**src/rtl/dap_pkg.sv**
```systemverilog
// Shared types and constants for the DAP read-return buffer.
package dap_pkg;

    typedef enum logic [1:0] {
        OKAY   = 2'b00,
        SLVERR = 2'b01,
        BUSY   = 2'b10
    } dap_resp_e;

    // Access-port select codes
    localparam logic [7:0] APB  = 8'h00;
    localparam logic [7:0] AHB  = 8'h01;
    localparam logic [7:0] AXI  = 8'h02;
    localparam logic [7:0] JTAG = 8'h03;

    localparam int OVF_CNT_W = 8;

    // Width of an index into n items; never narrower than one bit
    function automatic int idx_w(input int n);
        return (n > 1) ? $clog2(n) : 1;
    endfunction

endpackage

```
**src/rtl/dap_rr_arb.sv**
```systemverilog
// Round-robin arbiter: one-hot grant among requesters, searching from the
// rr pointer. The pointer moves past the grantee only when adv is high.
module dap_rr_arb
    import dap_pkg::*;
#(
    parameter int N = 2,
    localparam int IDX_W = idx_w(N)
) (
    input  logic             clk,
    input  logic             rstn,
    input  logic             clr,
    input  logic [N-1:0]     req,
    input  logic             adv,
    output logic [N-1:0]     gnt,
    output logic [IDX_W-1:0] gnt_idx
);

    logic [IDX_W-1:0] rr_ptr;

    // First requester at or after rr_ptr, wrapping modulo N
    always_comb begin
        logic found;
        int   idx;
        gnt     = '0;
        gnt_idx = '0;
        found   = 1'b0;
        idx     = 0;
        for (int k = 0; k < N; k++) begin
            idx = int'(rr_ptr) + k;
            if (idx >= N) idx = idx - N;
            if (!found && req[idx]) begin
                found        = 1'b1;
                gnt[idx]     = 1'b1;
                gnt_idx      = IDX_W'(idx);
            end
        end
    end

    // Pointer advances to grantee+1 on a taken grant; clr returns it to 0
    always_ff @(posedge clk or negedge rstn) begin
        if (!rstn) begin
            rr_ptr <= '0;
        end else if (clr) begin
            rr_ptr <= '0;
        end else if (adv && (|req)) begin
            if (int'(gnt_idx) == N - 1) rr_ptr <= '0;
            else                        rr_ptr <= gnt_idx + IDX_W'(1);
        end
    end

endmodule

```
**src/rtl/dap_ap_rbuf.sv**
```systemverilog
// DAP read-return buffer: per-AP one-entry holding slots drained round-robin
// into a shared first-word-fall-through FIFO with source tag, level, flush and
// sticky overflow. Define DAP_RBUF_OVF_CNT_EN to build the saturating
// dropped-push counter; otherwise ovf_cnt reads as zero.
//
// Handshake: a push on channel i is taken when push[i] & push_rdy[i]; a push
// with push_rdy[i] low is dropped and flagged. The read side presents the head
// while rvalid is high; pop consumes it, pop with rvalid low is ignored.
module dap_ap_rbuf
    import dap_pkg::*;
#(
    parameter int NUM_AP = 2,
    parameter int DATA_W = 32,
    parameter int RESP_W = 2,
    parameter int DEPTH  = 64,
    localparam int SRC_W = idx_w(NUM_AP),
    localparam int PTR_W = $clog2(DEPTH),
    localparam int LVL_W = $clog2(DEPTH) + 1
) (
    input  logic                     clk,
    input  logic                     rstn,
    input  logic                     flush,
    input  logic [NUM_AP-1:0]        push,
    input  logic [NUM_AP*DATA_W-1:0] wdata,
    input  logic [NUM_AP*RESP_W-1:0] wresp,
    output logic [NUM_AP-1:0]        push_rdy,
    input  logic                     pop,
    output logic                     rvalid,
    output logic [DATA_W-1:0]        rdata,
    output logic [RESP_W-1:0]        rresp,
    output logic [SRC_W-1:0]         rsrc,
    output logic                     empty,
    output logic                     full,
    output logic [LVL_W-1:0]         level,
    output logic                     ovf,
    input  logic                     ovf_clr,
    output logic [OVF_CNT_W-1:0]     ovf_cnt
);

    logic [NUM_AP-1:0] slot_vld;
    logic [DATA_W-1:0] slot_data [NUM_AP];
    logic [RESP_W-1:0] slot_resp [NUM_AP];

    logic [NUM_AP-1:0] gnt;
    logic [NUM_AP-1:0] drain;
    logic [NUM_AP-1:0] drop;
    logic [SRC_W-1:0]  gnt_idx;
    logic              pop_ok;
    logic              do_drain;

    logic [DATA_W-1:0] mem_data [DEPTH];
    logic [RESP_W-1:0] mem_resp [DEPTH];
    logic [SRC_W-1:0]  mem_src  [DEPTH];
    logic [PTR_W-1:0]  wptr;
    logic [PTR_W-1:0]  rptr;

    assign empty  = (level == '0);
    assign full   = (level == LVL_W'(DEPTH));
    assign rvalid = ~empty;
    assign rdata  = empty ? '0 : mem_data[rptr];
    assign rresp  = empty ? '0 : mem_resp[rptr];
    assign rsrc   = empty ? '0 : mem_src[rptr];

    // A full FIFO still accepts a drain when the head is popped the same cycle
    assign pop_ok   = pop & ~empty & ~flush;
    assign do_drain = ~flush & (|slot_vld) & (~full | pop_ok);
    assign drain    = gnt & {NUM_AP{do_drain}};
    assign push_rdy = ~slot_vld | drain;
    assign drop     = push & ~push_rdy & {NUM_AP{~flush}};

    dap_rr_arb #(.N(NUM_AP)) u_arb (
        .clk     (clk),
        .rstn    (rstn),
        .clr     (flush),
        .req     (slot_vld),
        .adv     (do_drain),
        .gnt     (gnt),
        .gnt_idx (gnt_idx)
    );

    // Holding slots: capture accepted pushes, empty on drain or flush
    always_ff @(posedge clk or negedge rstn) begin
        if (!rstn) begin
            slot_vld <= '0;
            for (int i = 0; i < NUM_AP; i++) begin
                slot_data[i] <= '0;
                slot_resp[i] <= '0;
            end
        end else begin
            for (int i = 0; i < NUM_AP; i++) begin
                if (flush) begin
                    slot_vld[i] <= 1'b0;
                end else if (push[i] && push_rdy[i]) begin
                    slot_vld[i]  <= 1'b1;
                    slot_data[i] <= wdata[i*DATA_W +: DATA_W];
                    slot_resp[i] <= wresp[i*RESP_W +: RESP_W];
                end else if (drain[i]) begin
                    slot_vld[i] <= 1'b0;
                end
            end
        end
    end

    // FIFO storage, written with the granted slot; contents survive reset
    always_ff @(posedge clk) begin
        if (do_drain) begin
            mem_data[wptr] <= slot_data[gnt_idx];
            mem_resp[wptr] <= slot_resp[gnt_idx];
            mem_src[wptr]  <= gnt_idx;
        end
    end

    // Pointers and occupancy
    always_ff @(posedge clk or negedge rstn) begin
        if (!rstn) begin
            wptr  <= '0;
            rptr  <= '0;
            level <= '0;
        end else if (flush) begin
            wptr  <= '0;
            rptr  <= '0;
            level <= '0;
        end else begin
            if (do_drain) wptr <= wptr + PTR_W'(1);
            if (pop_ok)   rptr <= rptr + PTR_W'(1);
            if (do_drain && !pop_ok)      level <= level + LVL_W'(1);
            else if (!do_drain && pop_ok) level <= level - LVL_W'(1);
        end
    end

    // Sticky overflow: a drop in the same cycle outranks ovf_clr
    always_ff @(posedge clk or negedge rstn) begin
        if (!rstn)         ovf <= 1'b0;
        else if (|drop)    ovf <= 1'b1;
        else if (ovf_clr)  ovf <= 1'b0;
    end

`ifdef DAP_RBUF_OVF_CNT_EN
    logic [OVF_CNT_W-1:0] ovf_cnt_nxt;

    // Add this cycle's drops to the (possibly cleared) count, saturating
    always_comb begin
        int sum;
        sum = ovf_clr ? 0 : int'(ovf_cnt);
        for (int i = 0; i < NUM_AP; i++) sum = sum + int'(drop[i]);
        ovf_cnt_nxt = (sum > 255) ? 8'hFF : OVF_CNT_W'(sum);
    end

    // Dropped-push counter register
    always_ff @(posedge clk or negedge rstn) begin
        if (!rstn) ovf_cnt <= '0;
        else       ovf_cnt <= ovf_cnt_nxt;
    end
`else
    assign ovf_cnt = 8'h00;
`endif

endmodule

```
**config.mk**
```make
export PLATFORM = asap7
export DESIGN_NAME = dap_ap_rbuf
export DESIGN_NICKNAME = d
export VERILOG_FILES = /design/src/rtl/dap_pkg.sv /design/src/rtl/dap_rr_arb.sv /design/src/rtl/dap_ap_rbuf.sv
export SDC_FILE = /design/constraint.sdc
export NUM_CORES = 2
export LEC_CHECK = 0
export BUFFER_PORTS_ARGS = -buffer_cell BUFx2_ASAP7_75t_R
export CAP_MARGIN = 20
export CELL_PAD_IN_SITES_DETAIL_PLACEMENT = 0
export CELL_PAD_IN_SITES_GLOBAL_PLACEMENT = 1
export CORE_ASPECT_RATIO = 0.5
export CORE_MARGIN = 2.5
export CORE_UTILIZATION = 55
export CORNER = BC
export CTS_BUF_LIST = BUFx4_ASAP7_75t_R BUFx8_ASAP7_75t_R BUFx16f_ASAP7_75t_R
export DETAILED_ROUTE_END_ITERATION = 7
export PLACE_DENSITY_LB_ADDON = 0.1
export SETUP_SLACK_MARGIN = 40.0
export SYNTH_ARGS = -nofsm -noshare
export SYNTH_HDL_FRONTEND = slang
export SYNTH_SLANG_ARGS = --single-unit
```
**constraint.sdc**
```tcl
# times in ps, capacitances in fF
create_clock -name clk -period 705 [get_ports clk]
set_input_delay 70.5 -clock clk [delete_from_list [all_inputs] [get_ports clk]]
set_output_delay 70.5 -clock clk [all_outputs]
set_load 2 [all_outputs]
```
==> summary.txt <==
Outcome
  • Outcome: finished, violations left
  • Failing checks: slew limit

Layout
  • Non-Filler Instances: 12600
  • ANT cells: 0
  • Final net count: 12100
  • Post-layout util: 56.4%
  • Filler Cell Count: 15000
  • Layout area overhead: 1.72%
  • Share of layout cells above drive strength 1: 19.7%

Yosys
  • Seq/Total Area, Yosys: 43.8%
  • Main synth FF type: DFFHQNx1
  • Synth top area cells: DFFHQNx1 (42%), AO21x1 (17%), NOR2x1 (13%)
  • XOR/XNOR share of the synthesized area: 0.0408%
  • Yosys warns: 1
  • Biggest area consumer among synthesized cells: DFFHQNx1
  • Post-synth ARST share: 3.90%
  • Complex-gate fraction of the synthesized area: 25.2%
  • Post-Synthesis Cells: 12300
  • Post-synth top cells: AO21x1 (2964), NOR2x1 (2319), DFFHQNx1 (2240)
  • Most frequent cell after synthesis: AO21x1
  • Synth Register Bits: 2331
  • Post-synth cell types: 44
  • Adder-cell share of the synthesized area: 0.0130%
  • Post-synth design cell area: 1570 um2
  • Largest family of logic cells by synthesized area: compound AO/OA/AOI/OAI gates
  • Simple-gate share of the synthesized area: 23.0%
  • Synth top area share: 41.6%
  • Mean Syn Cell Area: 0.128 um2

STA
  • RSZ-0062 raised after global routing: false
  • Final min period: 670 ps
  • Tcrit/Tclk final: 95.1%
  • Final setup fails: 0
  • Max-slew violation count: 107
  • Setup Skew: 18.4 ps
  • Slew HR: -25.0%
  • Setup TNS: 0 ps
  • Fmax: 1490 MHz
  • Worst-margin pin slew: 400 ps
  • Final-report hold violation count: 0
  • PnR worst setup slack: 34.9 ps

GRT
  • Grt peak-use layer: M2
  • Global-route usage over all layers: 13.9%
  • Global route overflow: 0
  • M4 Use GR: 4.71%
  • GR Layer Usage M3: 25.8%
  • GR Util M2: 36.7%
  • Global-route wire length before repair: 59.1 mm
  • Largest net degree at the start of global routing: 140
  • Vias in the first global route: 90900

Die
  • Die area: 3450 um2
  • Starting Density: 55.4%
  • Die width: 80.6 um
  • Die H: 42.8 um
  • I/O pins: 131
  • Row Count: 139
  • Core area: 2830 um2

Clock tree
  • Clock latency on the worst-skew pair: 94 ps
  • CTS tree: built
  • Clock-pin slew on the worst setup and hold paths: 21 ps
  • CTS root buf: BUFx16f
  • CTS buffer count: 104
  • Max H-tree Level: 3
  • CTS max path bufs: 3
  • Clock Sink Count: 2331

Critical path
  • CP startpoint: rptr[1]
  • CP Class: flip-flop to output pin
  • Crit end category: output pin
  • Startpoint types: flip-flop
  • Reg-to-reg critical path startpoint: level[3]
  • CP Data Arrival Time: 600 ps
  • WP data required: 635 ps
  • Crit path max fanout: 118

Place
  • Dpl hpwl: 24.2 mm
  • DP Cell Count: 12100
  • Worst slack, placed: 212 ps
  • GPL Wtd Cong: 0.583
  • PortBufs: 122

Power and ir drop
  • Worst VDD drop: 3.42 mV
  • Cell Pwr Density: 7970 nW/um2
  • Pwr Total: 12.7 mW
  • Leakage power: 1020 nW

Routing
  • Via count: 110000
  • DRT antenna net count: 0
  • Drt total wl: 42.1 mm
  • Drt drc: 0
  • Drt initial violations: 2839
  • Vias per cell: 8.74
  • Number of iterations in the first detailed-routing pass: 5
  • Wire per inst: 3.35 um

Job
  • Max-cap violation count: 0

Worst hold path
  • Worst min path class: input port to flip-flop
  • Min-delay src: flush
final cells by class:
type,instances,area (um2),area share (%)
Multi-Input combinational cell,8148,757,47.4
Sequential cell,2331,688,43.0
Timing Repair Buffer,662,59.8,3.74
Clock buffer,151,41.9,2.62
Inverter,653,28.7,1.80
Tap cell,489,14.3,0.893
Tie cell,99,4.33,0.271
Clock inverter,43,3.91,0.245
power by group:
group	switching, mW	internal [mW]
Clock	1.80	1.71
Sequential	0.260	5.34
Combinational	1.93	1.69
Total	4.00	8.74
flip-flops by register name (all words and copies together) (netlist names), 2 cells and up:
| signal | count |
|---|---|
| wptr | 6 |
| rptr | 6 |
| mem_data | 2048 |
| mem_src | 64 |
| slot_resp | 4 |
| level | 7 |
| slot_data | 64 |
| slot_vld | 2 |
| mem_resp | 128 |
layout by cell type, fill, tap and decap left out, types with 5 or more instances in the layout:
cell,Yosys,final
OA211x2,769,769
TIEHIx1,1,91
AND2x4,22,22
BUFx6f,95,92
NAND3x1,25,25
NAND2x1,681,681
OAI22x1,7,7
AO32x1,17,17
INVx6,0,5
INVx5,0,5
AO21x2,20,20
AO21x1,2964,2964
DFFHQNx1,2240,2240
NOR2x1,2319,2319
BUFx3,73,154
INVx1,651,648
BUFx2,962,402
AOI21x1,92,92
AND3x2,1,8
OAI21x1,41,41
DFFASRHQNx1,91,91
BUFx4,0,18
OR2x2,152,152
OR4x1,70,70
BUFx16f,0,117
AND4x1,23,23
OA33x2,21,21
INVx2,2,11
AOI211x1,65,65
AND3x1,75,68
NOR2x2,24,24
TIELOx1,1,8
OA21x2,57,57
OR3x1,242,242
AND2x2,412,412
BUFx12,0,10
INVx3,0,22
BUFx8,0,18
AO33x2,24,24
metal layers:
layer	routed length [um]	vias to the layer above	share of wire (%)
M7	0	-	0
M6	5	0	0.012
M5	422	8	1.0
M4	5770	372	14
M3	18400	7415	44
M2	17500	61900	42
M1	-	40100	-
timing repair:
item,CTS,global route
gates resized for setup,0,0
hold buffers,280,0
setup buffers,0,0
setup endpoints to repair,0,0
endpoints found under the hold margin,121,0
kinds of logic (layout without fill, tap and decap cells):
logic type                 after synthesis  after routing
and+or+nand+nor                       4052           4052
buffers and inverters                 1823           1509
xor gates and xnor gates                 4              4
AOI/OAI and AO/OA                     4091           4091
adders and majority gates                1              1
DFF                                   2331           2331
other                                    2             99
critical path, stage by stage, from the launching register on:
cell and delay, ps:
DFFASRHQNx1 52, BUFx6f 43, BUFx6f 50, OA211x2 102, OR3x1 22, AO21x1 19, AND4x1 24, AO21x1 19
BUFx2 16
worst paths after layout:
| check | endpoint | slack [ps] | cells after the start |
|---|---|---|---|
| hold reg to reg | u_arb.rr_ptr | 48 | 1 |
| max in group asynchronous | wptr[2] | 607 | 4 |
| setup / recovery | rdata[19] | 35 | 8 |
| hold / removal | level[1] | 25 | 4 |
| min in group asynchronous | slot_data[62] | 30 | 4 |
| setup reg to reg | mem_data[62][6] | 236 | 8 |
through the flow:
stage / area, um2 / hold slack, ps
floorplan: 1570 / 44.7
global placement: 1530 / 47.1
detailed placement: 1530 / 47.6
CTS: 1600 / 0.133
global route: 1600 / 18.2
finish: 1600 / 24.6
Note: power is estimated with default switching activity, not from simulation.
